==> config.mk <==
export PLATFORM = ihp-sg13g2
export DESIGN_NAME = vc_crossbar_input_ctrl
export DESIGN_NICKNAME = d
export VERILOG_FILES = /design/src/rtl/vc_crossbar_input_ctrl_pkg.sv /design/src/rtl/vc_rr_arb3.sv /design/src/rtl/vc_crossbar_input_ctrl.sv
export SDC_FILE = /design/constraint.sdc
export NUM_CORES = 1
export LEC_CHECK = 0
export BUFFER_PORTS_ARGS = -buffer_cell sg13g2_buf_2
export CORE_MARGIN = 30
export CORE_UTILIZATION = 30
export CTS_CLUSTER_DIAMETER = 50
export CTS_CLUSTER_SIZE = 7
export DETAILED_ROUTE_END_ITERATION = 8
export PLACE_DENSITY = 0.56
export REMOVE_ABC_BUFFERS = 1
export SLEW_MARGIN = 30
export SYNTH_ARGS = -nofsm -noshare
export SYNTH_HDL_FRONTEND = slang
export SYNTH_SLANG_ARGS = --single-unit
==> constraint.sdc <==
create_clock -name clk -period 1.7 [get_ports clk]
set_clock_uncertainty 0.05 [all_clocks]
set_input_delay 0.085 -clock clk [delete_from_list [all_inputs] [get_ports clk]]
set_output_delay 0.085 -clock clk [all_outputs]
set_load 0.1 [all_outputs]
==> src/rtl/vc_crossbar_input_ctrl_pkg.sv <==
// Shared definitions for the crossbar input control stage.
//   NUM_PORTS   : crossbar radix (inputs == outputs)
//   QUEUE_DEPTH : entries per input queue
//   dest_e      : destination field encoding, value 3 is illegal
//   inc_mod3    : 2-bit increment that wraps 2 -> 0
package vc_crossbar_input_ctrl_pkg;

  localparam int unsigned NUM_PORTS   = 3;
  localparam int unsigned QUEUE_DEPTH = 2;

  typedef enum logic [1:0] {
    DEST_OUT0    = 2'd0,
    DEST_OUT1    = 2'd1,
    DEST_OUT2    = 2'd2,
    DEST_ILLEGAL = 2'd3
  } dest_e;

  function automatic logic [1:0] inc_mod3(input logic [1:0] idx);
    return (idx == 2'd2) ? 2'd0 : idx + 2'd1;
  endfunction

endpackage

==> src/rtl/vc_rr_arb3.sv <==
// Three-request round-robin arbiter with a registered priority pointer.
//   i_clk, i_reset : clock, synchronous active-high reset (pointer -> 0)
//   i_reqs         : request vector, bit i = input i requests
//   i_en           : grant is consumed this cycle; advance the pointer past the winner
//   o_grant        : index of the winning request (0 when nothing requests)
//   o_any          : at least one request is present
module vc_rr_arb3
  import vc_crossbar_input_ctrl_pkg::*;
(
  input  logic       i_clk,
  input  logic       i_reset,
  input  logic [2:0] i_reqs,
  input  logic       i_en,
  output logic [1:0] o_grant,
  output logic       o_any
);

  logic [1:0] r_ptr;
  logic [1:0] w_c0;
  logic [1:0] w_c1;
  logic [1:0] w_c2;

  // Search order starts at the pointer and walks forward modulo 3.
  always_comb begin
    w_c0    = r_ptr;
    w_c1    = inc_mod3(r_ptr);
    w_c2    = inc_mod3(w_c1);
    o_grant = 2'd0;
    o_any   = 1'b0;
    if (i_reqs[w_c0]) begin
      o_grant = w_c0;
      o_any   = 1'b1;
    end else if (i_reqs[w_c1]) begin
      o_grant = w_c1;
      o_any   = 1'b1;
    end else if (i_reqs[w_c2]) begin
      o_grant = w_c2;
      o_any   = 1'b1;
    end
  end

  always_ff @(posedge i_clk) begin
    if (i_reset) begin
      r_ptr <= 2'd0;
    end else if (i_en && o_any) begin
      r_ptr <= inc_mod3(o_grant);
    end
  end

endmodule

==> src/rtl/vc_crossbar_input_ctrl.sv <==
// Input-side control for a 3x3 crossbar: three 2-entry input queues, per-output
// round-robin arbitration, crossbar data/select drive and output handshakes.
//   clk, reset          : clock, synchronous active-high reset
//   inN_msg/dest/val    : input stream N (dest 0..2 routes, 3 is discarded)
//   inN_rdy             : queue N not full
//   xbar_inN            : head payload of queue N
//   selN                : index of the input granted to output N
//   outN_val / outN_rdy : handshake for crossbar output N
//   drop                : a dest==3 head was discarded this cycle
module vc_crossbar_input_ctrl
  import vc_crossbar_input_ctrl_pkg::*;
#(
  parameter int unsigned BIT_WIDTH = 32
) (
  input  logic                 clk,
  input  logic                 reset,
  input  logic [BIT_WIDTH-1:0] in0_msg,
  input  logic [BIT_WIDTH-1:0] in1_msg,
  input  logic [BIT_WIDTH-1:0] in2_msg,
  input  logic [1:0]           in0_dest,
  input  logic [1:0]           in1_dest,
  input  logic [1:0]           in2_dest,
  input  logic                 in0_val,
  input  logic                 in1_val,
  input  logic                 in2_val,
  output logic                 in0_rdy,
  output logic                 in1_rdy,
  output logic                 in2_rdy,
  output logic [BIT_WIDTH-1:0] xbar_in0,
  output logic [BIT_WIDTH-1:0] xbar_in1,
  output logic [BIT_WIDTH-1:0] xbar_in2,
  output logic [1:0]           sel0,
  output logic [1:0]           sel1,
  output logic [1:0]           sel2,
  output logic                 out0_val,
  output logic                 out1_val,
  output logic                 out2_val,
  input  logic                 out0_rdy,
  input  logic                 out1_rdy,
  input  logic                 out2_rdy,
  output logic                 drop
);

  logic [BIT_WIDTH-1:0] w_in_msg   [NUM_PORTS];
  logic [1:0]           w_in_dest  [NUM_PORTS];
  logic [BIT_WIDTH-1:0] w_head_msg [NUM_PORTS];
  logic [1:0]           w_head_dest[NUM_PORTS];
  logic [NUM_PORTS-1:0] w_req      [NUM_PORTS];  // w_req[out][in]
  logic [1:0]           w_sel      [NUM_PORTS];
  logic [NUM_PORTS-1:0] w_in_val;
  logic [NUM_PORTS-1:0] w_in_rdy;
  logic [NUM_PORTS-1:0] w_out_rdy;
  logic [NUM_PORTS-1:0] w_out_val;
  logic [NUM_PORTS-1:0] w_fire;
  logic [NUM_PORTS-1:0] w_nonempty;
  logic [NUM_PORTS-1:0] w_illegal;
  logic [NUM_PORTS-1:0] w_deq;

  assign w_in_msg[0]  = in0_msg;
  assign w_in_msg[1]  = in1_msg;
  assign w_in_msg[2]  = in2_msg;
  assign w_in_dest[0] = in0_dest;
  assign w_in_dest[1] = in1_dest;
  assign w_in_dest[2] = in2_dest;
  assign w_in_val     = {in2_val, in1_val, in0_val};
  assign w_out_rdy    = {out2_rdy, out1_rdy, out0_rdy};

  for (genvar gi = 0; gi < NUM_PORTS; gi++) begin : g_queue
    logic [BIT_WIDTH-1:0] r_msg [QUEUE_DEPTH];
    logic [1:0]           r_dest[QUEUE_DEPTH];
    logic                 r_wr_ptr;
    logic                 r_rd_ptr;
    logic [1:0]           r_cnt;
    logic                 w_enq;

    // Gating with reset keeps the queue invisible while reset is held.
    assign w_in_rdy[gi]    = !reset && (r_cnt != 2'(QUEUE_DEPTH));
    assign w_nonempty[gi]  = !reset && (r_cnt != 2'd0);
    assign w_enq           = w_in_val[gi] && w_in_rdy[gi];
    assign w_head_msg[gi]  = r_msg[r_rd_ptr];
    assign w_head_dest[gi] = r_dest[r_rd_ptr];
    assign w_illegal[gi]   = w_nonempty[gi] && (w_head_dest[gi] == DEST_ILLEGAL);

    always_ff @(posedge clk) begin
      if (reset) begin
        r_wr_ptr <= 1'b0;
        r_rd_ptr <= 1'b0;
        r_cnt    <= 2'd0;
      end else begin
        if (w_enq) begin
          r_msg[r_wr_ptr]  <= w_in_msg[gi];
          r_dest[r_wr_ptr] <= w_in_dest[gi];
          r_wr_ptr         <= !r_wr_ptr;
        end
        if (w_deq[gi]) begin
          r_rd_ptr <= !r_rd_ptr;
        end
        case ({w_enq, w_deq[gi]})
          2'b10:   r_cnt <= r_cnt + 2'd1;
          2'b01:   r_cnt <= r_cnt - 2'd1;
          default: ;
        endcase
      end
    end
  end

  // A head targets exactly one output, so requests are disjoint across outputs.
  always_comb begin
    for (int j = 0; j < NUM_PORTS; j++) begin
      w_req[j] = '0;
      for (int i = 0; i < NUM_PORTS; i++) begin
        w_req[j][i] = w_nonempty[i] && (w_head_dest[i] == 2'(j));
      end
    end
  end

  for (genvar gj = 0; gj < NUM_PORTS; gj++) begin : g_arb
    vc_rr_arb3 u_arb (
      .i_clk   (clk),
      .i_reset (reset),
      .i_reqs  (w_req[gj]),
      .i_en    (w_fire[gj]),
      .o_grant (w_sel[gj]),
      .o_any   (w_out_val[gj])
    );
    assign w_fire[gj] = w_out_val[gj] && w_out_rdy[gj];
  end

  // Illegal heads leave immediately; legal heads leave only when their output fires.
  always_comb begin
    w_deq = w_illegal;
    for (int j = 0; j < NUM_PORTS; j++) begin
      if (w_fire[j]) begin
        w_deq[w_sel[j]] = 1'b1;
      end
    end
  end

  assign in0_rdy  = w_in_rdy[0];
  assign in1_rdy  = w_in_rdy[1];
  assign in2_rdy  = w_in_rdy[2];
  assign xbar_in0 = reset ? '0 : w_head_msg[0];
  assign xbar_in1 = reset ? '0 : w_head_msg[1];
  assign xbar_in2 = reset ? '0 : w_head_msg[2];
  assign sel0     = w_sel[0];
  assign sel1     = w_sel[1];
  assign sel2     = w_sel[2];
  assign out0_val = w_out_val[0];
  assign out1_val = w_out_val[1];
  assign out2_val = w_out_val[2];
  assign drop     = |w_illegal;

endmodule

==> results of run 1 <==
==> worst max-delay path: cells and delay by family, from the launching register on <==
kind,cells,cell delay [ps]
buffers and inverters,4,450
muxes,2,350
DFF,1,200
and+or+nand+nor,5,380
AOI/OAI and AO/OA,2,180
==> placed cells by master, fill, tap and decap left out, drive strengths merged <==
cell,netlist,routed
buf,74,434
tiehi,1,225
dfrbpq,225,225
mux2,216,216
nand2,123,123
a21oi,112,112
dlygate4sd3,0,104
nand2b,99,99
inv,14,43
nor2,19,19
xnor2,12,12
or2,8,8
nor3,8,8
nand3,7,7
and2,5,5
nand4,5,5
a221oi,4,4
nor2b,4,4
a22oi,3,3
and3,2,2
nand3b,2,2
and4,2,2
or3,2,2
or4,1,1
nor4,1,1
o21ai,1,1
a21o,1,1
==> cell type report <==
class	instances	area (um2)
clock buffers	65	2690
clock inverters	29	234
fillers	3669	34400
inverters	14	88.9
multi-input cells	637	7760
flip-flops and latches	225	11000
tie cells	225	1630
repair buffers	473	6390
==> where the power goes <==
part           switching, mW  internal (mW)  total [mW]
registers              0.645           9.74        10.4
clock network           2.16           5.12        7.28
logic                   3.28           2.67        5.95
==> how the worst min path moves through the flow <==
| stage | from | slack [ps] | end |
|---|---|---|---|
| floorplan | reset | 80 | g_queue[0].r_cnt[1]$_SDFFE_PP0P_ |
| global placement | in2_msg[9] | 230 | g_queue[2].r_msg[0][9]$_DFFE_PP_ |
| detailed placement | in0_msg[7] | 230 | g_queue[0].r_msg[0][7]$_DFFE_PP_ |
| CTS | in1_val | 20 | g_queue[1].r_cnt[1]$_SDFFE_PP0P_ |
| global route | in1_val | 30 | g_queue[1].r_cnt[1]$_SDFFE_PP0P_ |
| finish | in1_val | 40 | g_queue[1].r_cnt[1]$_SDFFE_PP0P_ |
==> metal layers <==
| layer | track usage, % | vias up | part of all wire (%) |
|---|---|---|---|
| Metal5 | 0 | - | 0 |
| Metal3 | 10.0 | 67 | 47 |
| Metal2 | 13.1 | 3685 | 52 |
| Metal1 | - | 4600 | - |
| Metal4 | 0.0692 | 0 | 0.85 |
==> cell families after synthesis <==
kind of cell / Yosys count
AO/OA/AOI/OAI: 121
XOR/XNOR: 12
buffers and inverters: 88
flip-flops: 225
multiplexers: 216
other: 1
AND/OR/NAND/NOR: 288
==> flip-flops by register name, summed over array words and instances, names as in the netlist, named ones only <==
name               flops
g_queue.r_rd_ptr       3
g_queue.r_wr_ptr       3
g_queue.r_dest        12
g_queue.r_msg        192
g_arb.u_arb.r_ptr      6
g_queue.r_cnt          6
==> timing repair <==
| action | 4_1_cts | 5_1_grt |
|---|---|---|
| resized for setup | 39 | 63 |
| setup endpoints to repair | 50 | 57 |
| hold buffers | 104 | 0 |
| endpoints found under the hold margin | 207 | 0 |
| setup buffers | 6 | 15 |
| pin swaps | 9 | 14 |
==> impl.org, run 1 <==
** Floorplanning
- Initial Util :: 30.1%
- The flow inserted 0 tap cells.
- The region available for standard cell placement spans about 64,000 um2.
- Die boundary width :: 314 um
- Die Ht :: between 300 and 400 um
- During I/O placement, the number of pins put on the boundary was around 220.
- Std cell rows :: 67
- The die covers just under 100,000 um2.

** Synthesis
- A synthesized cell averages 20.3 um2.
- Post-Syn Instances :: roughly 950
- Summed over all instances, the cell type with the most area after synthesis is dfrbpq_1.
- The most common cell in the synthesized netlist is dfrbpq_1.
- After synthesis, the largest family of logic cells by area is multiplexers.
- For this run, the number of Yosys warnings is 1.
- Most frequent cells after synthesis :: dfrbpq_1, mux2_1, nand2_1
- Summed over its instances, the top area cell type makes up between 50% and 60% of the synthesized netlist area.
- After synthesis, the netlist uses 31 different library cells.
- Summing the areas of all and, or, nand and nor instances in the mapped netlist gives 12.6% of the synthesized area.
- Fraction of the mapped netlist area in compound gates :: 5.87%
- Sequential share of the synthesized area :: between 50% and 60%
- The synthesized netlist occupies a cell area of about 19,000 um2.
- By area the synthesized netlist is led by dfrbpq_1, mux2_1, a21oi_1.
- The portion of synthesized area spent on multiplexers is 20.3%.
- Summing the areas of all xor and xnor instances in the mapped netlist gives less than 1% of the synthesized area.
- Dominant synthesized flop cell :: dfrbpq_1
- Post-synthesis sequential element count :: ~230

** Timing
- Fin. max-slew vios :: 0
- Endpoints failing setup :: 3
- After layout, the minimum clock period comes to 1730 ps.
- For the pin with the worst max-slew slack, the measured transition is around 260 ps.
- Highest achievable clock rate :: 0.579 GHz
- In the final timing run, aggregate negative setup slack is -58.4 ps.
- WHS :: 44.1 ps
- Part of the cycle the worst path needs :: 102%
- Number of endpoints with negative hold slack in the final report :: 0
- The max-fanout violation count is 0.
- Max_slew headroom :: 89.6%
- Worst-case setup margin in the final layout :: -28.0 ps
- Setup repair after global routing could not meet its margin everywhere.

** Clocking
- Count of H-tree levels built during CTS :: 3
- Clock latency on the worst-skew pair, taken at its later pin, is around 330 ps.
- Counting the buffers created by CTS gives 57.
- Buffer cell driving the clock tree root :: buf_8
- Max Root-Sink Buffers :: 3
- Counting every sink on the clock net gives around 230.
- Worst-path clk slew :: approximately 20 ps
- Clock tree from TritonCTS :: built

** Drt
- Drt first-iter violations :: between 200 and 300
- Once detail routing completed, the nets flagged for antenna violations numbered 0.
- The routed design uses roughly 370 um of Metal4 wire.
- Via/cell ratio :: 5.01
- After detailed routing, the Metal3 layer carries roughly 21 mm of wire.
- Final routed DRC violation total :: 0
- The final route contains roughly 8,400 vias.
- DRT Pass-1 Iters :: 4
- Per-cell routed wire length :: about 26 um
- WL final :: between 40 and 50 mm
- The detailed router put a total of ~23 mm of wire on Metal2.

** Worst setup path
- The most critical setup path has its endpoint at g_queue[2].r_cnt[1]$_SDFFE_PP0P_.
- Critical path data required time :: about 1900 ps
- Walking the worst path, the cells encountered are mux2_1 -> nor3_2 -> buf_2 -> nand2_1 -> a221oi_1 -> buf_1 -> buf_2 -> nand2_2 -> nand4_1 -> buf_4 -> mux2_1 -> or2_1 -> a21oi_2.
- The worst setup path is captured at a flip-flop.
- CP Max Fanout :: 3
- The worst setup path is launched from a flip-flop.
- The critical path is of the reg2reg type.
- The worst register-to-register path has a depth of 13.
- Setup slack of the most critical reg-to-reg path :: -30 ps
- Endpoint arrival time on the critical path :: between 1500 and 2000 ps
- Slowest cell on the critical path :: dfrbpq_2
- In this design, the stage delay of the slowest critical-path cell is roughly 200 ps.
- The endpoint identified for the worst register-to-register timing path is g_queue[2].r_cnt[1]$_SDFFE_PP0P_.

** Layout
- Fin nets :: around 1,700
- Area growth from synthesis to final layout :: 54.3%
- With fillers left out, the area of the finished cells amounts to 29,800 um2.
- Excluding fillers, the count of instances in the completed layout stands at roughly 1,700.
- ANT cells :: 0
- Measured on the finished design, the core utilization comes to ~46%.
- Cells with a size suffix above 1 make up approximately 24% of the layout.

** Placed design
- Instance area at placement :: ~25,000 um2
- Routability-driven placement finished with a final weighted congestion of between 0.5 and 0.6.
- Cell total after placement :: 1,452
- Number of I/O port buffers :: ~220
- Before CTS, the worst setup slack after placement is -90.8 ps.
- Total half-perimeter wirelength after legalization and detailed placement :: approximately 33 mm

** Status
- Status :: complete, but fails checks
- Violated checks :: negative setup slack

** Global routing
- Total routing usage reported by global routing :: roughly 5.7%
- Vias in the first global route :: ~9,200
- Sum of overflow across all layers after global routing :: 0
- Initial antenna violation count :: 0
- Maximum number of pins on one net before global-route repair :: 9
- The first global-routing pass estimated between 60 and 70 mm of wire.

** Flow run
- Max Cap Viol :: 0

** Power and ir drop
- Power density over cell area :: between 700 and 800 nW/um2
- PnR Total Power :: between 20 and 25 mW
- Peak supply drop :: 14.6 mV
- The analysis attributes to cell leakage a power of 2430 nW.

** Min path
- Tightest Hold Check Type :: in2reg
- Cell depth of the worst min-delay path :: 5
(Power assumes the default switching activity.)
==> run 2, diff against run 1 <==
HOLD_SLACK_MARGIN = 0.15   (was default)
==> impl.org, run 2 (synthesis results as in run 1) <==
** Global routing
- After global routing the overflow that remains totals 0.
- Total routing usage reported by global routing :: 5.74%
- Vias in the first global route :: 9,226
- Wire length of the first global-routing pass :: about 65 mm
- Initial antenna violation count :: 0
- Maximum number of pins on one net before global-route repair :: 9

** Min path
- The path class of the tightest hold or removal check is in2reg.

** Layout
- At the end of the flow the core is filled with cells to between 40% and 50%.
- Fin nets :: 1,749
- Area growth from synthesis to final layout :: 54.9%
- ANT cells :: 0
- Final std cell area, no fill :: 29,900 um2
- The largest registers in the layout are g_queue.r_msg x192, g_queue.r_dest x12.
- The filler cells instantiated in the layout total 3,667.
- Final Instance Count excl. Fillers :: around 1,700
- Cells with a size suffix above 1 make up between 20% and 30% of the layout.
- In the layout the commonest cells are tiehi, dfrbpq_1, mux2_1.
- Leaving out fill and tap cells, the most frequent cell in the layout is tiehi.
- More flip-flops sit in one register than any other, and that register is g_queue.r_msg.
- The register with the most flip-flops in the layout has ~190 of them.

** Drt
- Remaining number of nets flagged by the antenna check after routing :: 0
- After detailed routing, the total wire length is approximately 44 mm.
- Drt first-iter violations :: 282
- Via/cell ratio :: 5.01
- The first TritonRoute pass finished after 4 iterations.
- Final routed DRC violation total :: 0
- Detailed routing inserted a total of around 8,400 vias.
- Per-cell routed wire length :: approximately 26 um

** Floorplanning
- approximately 220 I/O pins were placed.
- The flow inserted 0 tap cells.
- Initial Util :: a little under a third
- Core area :: about 64,000 um2
- Std cell rows :: 67
- Die outline area :: just under 100,000 um2
- Die boundary width :: ~310 um
- Die Ht :: about 310 um

** Timing
- Setup repair after global routing could not meet its margin everywhere.
- The final number of max-transition violations came to 0.
- Endpoints failing setup :: 3
- Part of the cycle the worst path needs :: 102%
- The worst pin sits at a relative slew slack of between 90% and 100%.
- Number of endpoints with negative hold slack in the final report :: 0
- In the post-route analysis, the smallest setup slack over all paths is -26.7 ps.
- Pins over their fanout limit :: 0
- For the pin with the worst max-slew slack, the measured transition is between 200 and 250 ps.
- Derived from the worst setup path, the maximum achievable clock frequency is around 0.58 GHz.
- For the finished layout, the period the worst path requires is 1730 ps.

** Power and ir drop
- Leakage dissipation :: about 2400 nW
- The internal power of the cells totals 17.5 mW.
- Net switching is 25.8% of the power.
- Power density over cell area :: approximately 790 nW/um2
- Across the VDD grid, the largest voltage drop is between 10 and 15 mV.
- Of the total power, the clock network draws a little over 30%.
- Of the total power, combinational logic draws 25.2%.
- Of the total power, registers draw 44.0%.
- Switching power :: 6.09 mW
- The design draws about 24 mW.

** Clocking
- Clock tree from TritonCTS :: built
- Max Root-Sink Buffers :: 3
- The tree built by TritonCTS fans out to 225 sinks.
- Clock-pin slew was measured on the worst setup and hold paths at roughly 20 ps.
- Buffer cell driving the clock tree root :: buf_8
- At the later pin of the worst-skew pair, clock insertion delay measures between 300 and 400 ps.
- Count of H-tree levels built during CTS :: 3
- The number of clock buffers added by TritonCTS is 57.

** Placed design
- At the end of routability-driven placement, the weighted congestion stood at around 0.54.
- OpenSTA, run right after detailed placement, puts the worst setup slack at -90.8 ps.
- Once placement finished, the instance area stood at approximately 25,000 um2.
- Once placement completed, the tool counted placed cells totaling about 1,500.
- Total half-perimeter wirelength after legalization and detailed placement :: ~33 mm
- During placement, the flow inserted port buffers numbering between 200 and 250.

** Worst setup path
- CP Capture Type :: flip-flop
- Endpoint of the most critical register-to-register path :: g_queue[2].r_cnt[1]$_SDFFE_PP0P_
- STA classifies the critical path startpoint as a flip-flop.
- The worst register-to-register path has a depth of 13.
- Critical path data required time :: approximately 1900 ps
- The critical path is of the reg2reg type.
- For the worst setup path, the data arrival time is between 1500 and 2000 ps.
- In this run the register-to-register setup slack is -30 ps.
- Worst setup path endpoint :: g_queue[2].r_cnt[1]$_SDFFE_PP0P_
- Of all nets on the critical path, the largest fanout is 3.

** Flow run
- The tool flagged a number of max-cap violations equal to 0.

** Status
- The final reports fail on negative setup slack.
- The flow ran to the end, but the final reports show violations.
run 2: how the worst min path moves through the flow:
stage / start / endpoint / slack [ps] / cells after the start
global placement: in2_msg[9] / g_queue[2].r_msg[0][9]$_DFFE_PP_ / 230 / 2
CTS: reset / flip-flop / 180 / 4
global route: reset / g_queue[0].r_cnt[1]$_SDFFE_PP0P_ / 190 / 4
floorplan: reset / g_queue[0].r_cnt[1]$_SDFFE_PP0P_ / 80 / 1
finish: reset / g_queue[0].r_cnt[1]$_SDFFE_PP0P_ / 180 / 4
detailed placement: in0_msg[7] / g_queue[0].r_msg[0][7]$_DFFE_PP_ / 230 / 2
run 2: cell type report:
class | instances | area (um2) | area share (%)
multi-input cells | 637 | 7770 | 26.0
tie cells | 225 | 1630 | 5.46
flip-flops and latches | 225 | 11000 | 36.8
inverters | 14 | 88.9 | 0.297
clock inverters | 29 | 234 | 0.782
clock buffers | 65 | 2690 | 8.98
repair buffers | 479 | 6490 | 21.7
run 2: power by group through the flow:
| stage | logic [mW] | registers, mW | clock network (mW) |
|---|---|---|---|
| 3_5_place_dp | 5.59 | 10.5 | 0 |
| 4_1_cts | 5.87 | 10.4 | 7.37 |
| 6_report | 5.97 | 10.4 | 7.28 |
| 5_1_grt | 6.34 | 10.5 | 7.59 |
| 3_3_place_gp | 5.57 | 10.4 | 0 |
| 2_1_floorplan | 3.95 | 10.3 | 0 |
run 2: routing by layer:
metal,vias up,wire [um],GRT usage [%]
Metal5,-,0,0
Metal4,0,323,0.0692
Metal3,57,20700,10.0
Metal2,3720,23000,13.2
Metal1,4610,-,-
run 2: repair_timing:
action / in CTS / in global routing
endpoints found under the hold margin: 219 / 0
resized for setup: 39 / 67
hold buffers: 110 / 0
setup buffers: 6 / 15
pin swaps: 9 / 14
setup endpoints to repair: 50 / 112
run 2: metrics by stage:
stage                     setup TNS [ps]  hold WS (ps)
after floorplan                  -202220          84.9
after global placement             -82.7           232
after detailed placement            -424           234
after CTS                          -47.4           178
after global routing               -1380           191
final                              -52.5           176
run 2: worst max-delay path, cell delays in order, from the launching register on:
cell and delay, ps:
dfrbpq_2 200, mux2_1 200, nor3_2 130, buf_2 130, nand2_1 50, a221oi_1 130, buf_1 120, buf_2 90
nand2_2 40, nand4_1 50, buf_4 110, mux2_1 150, or2_1 110, a21oi_2 50
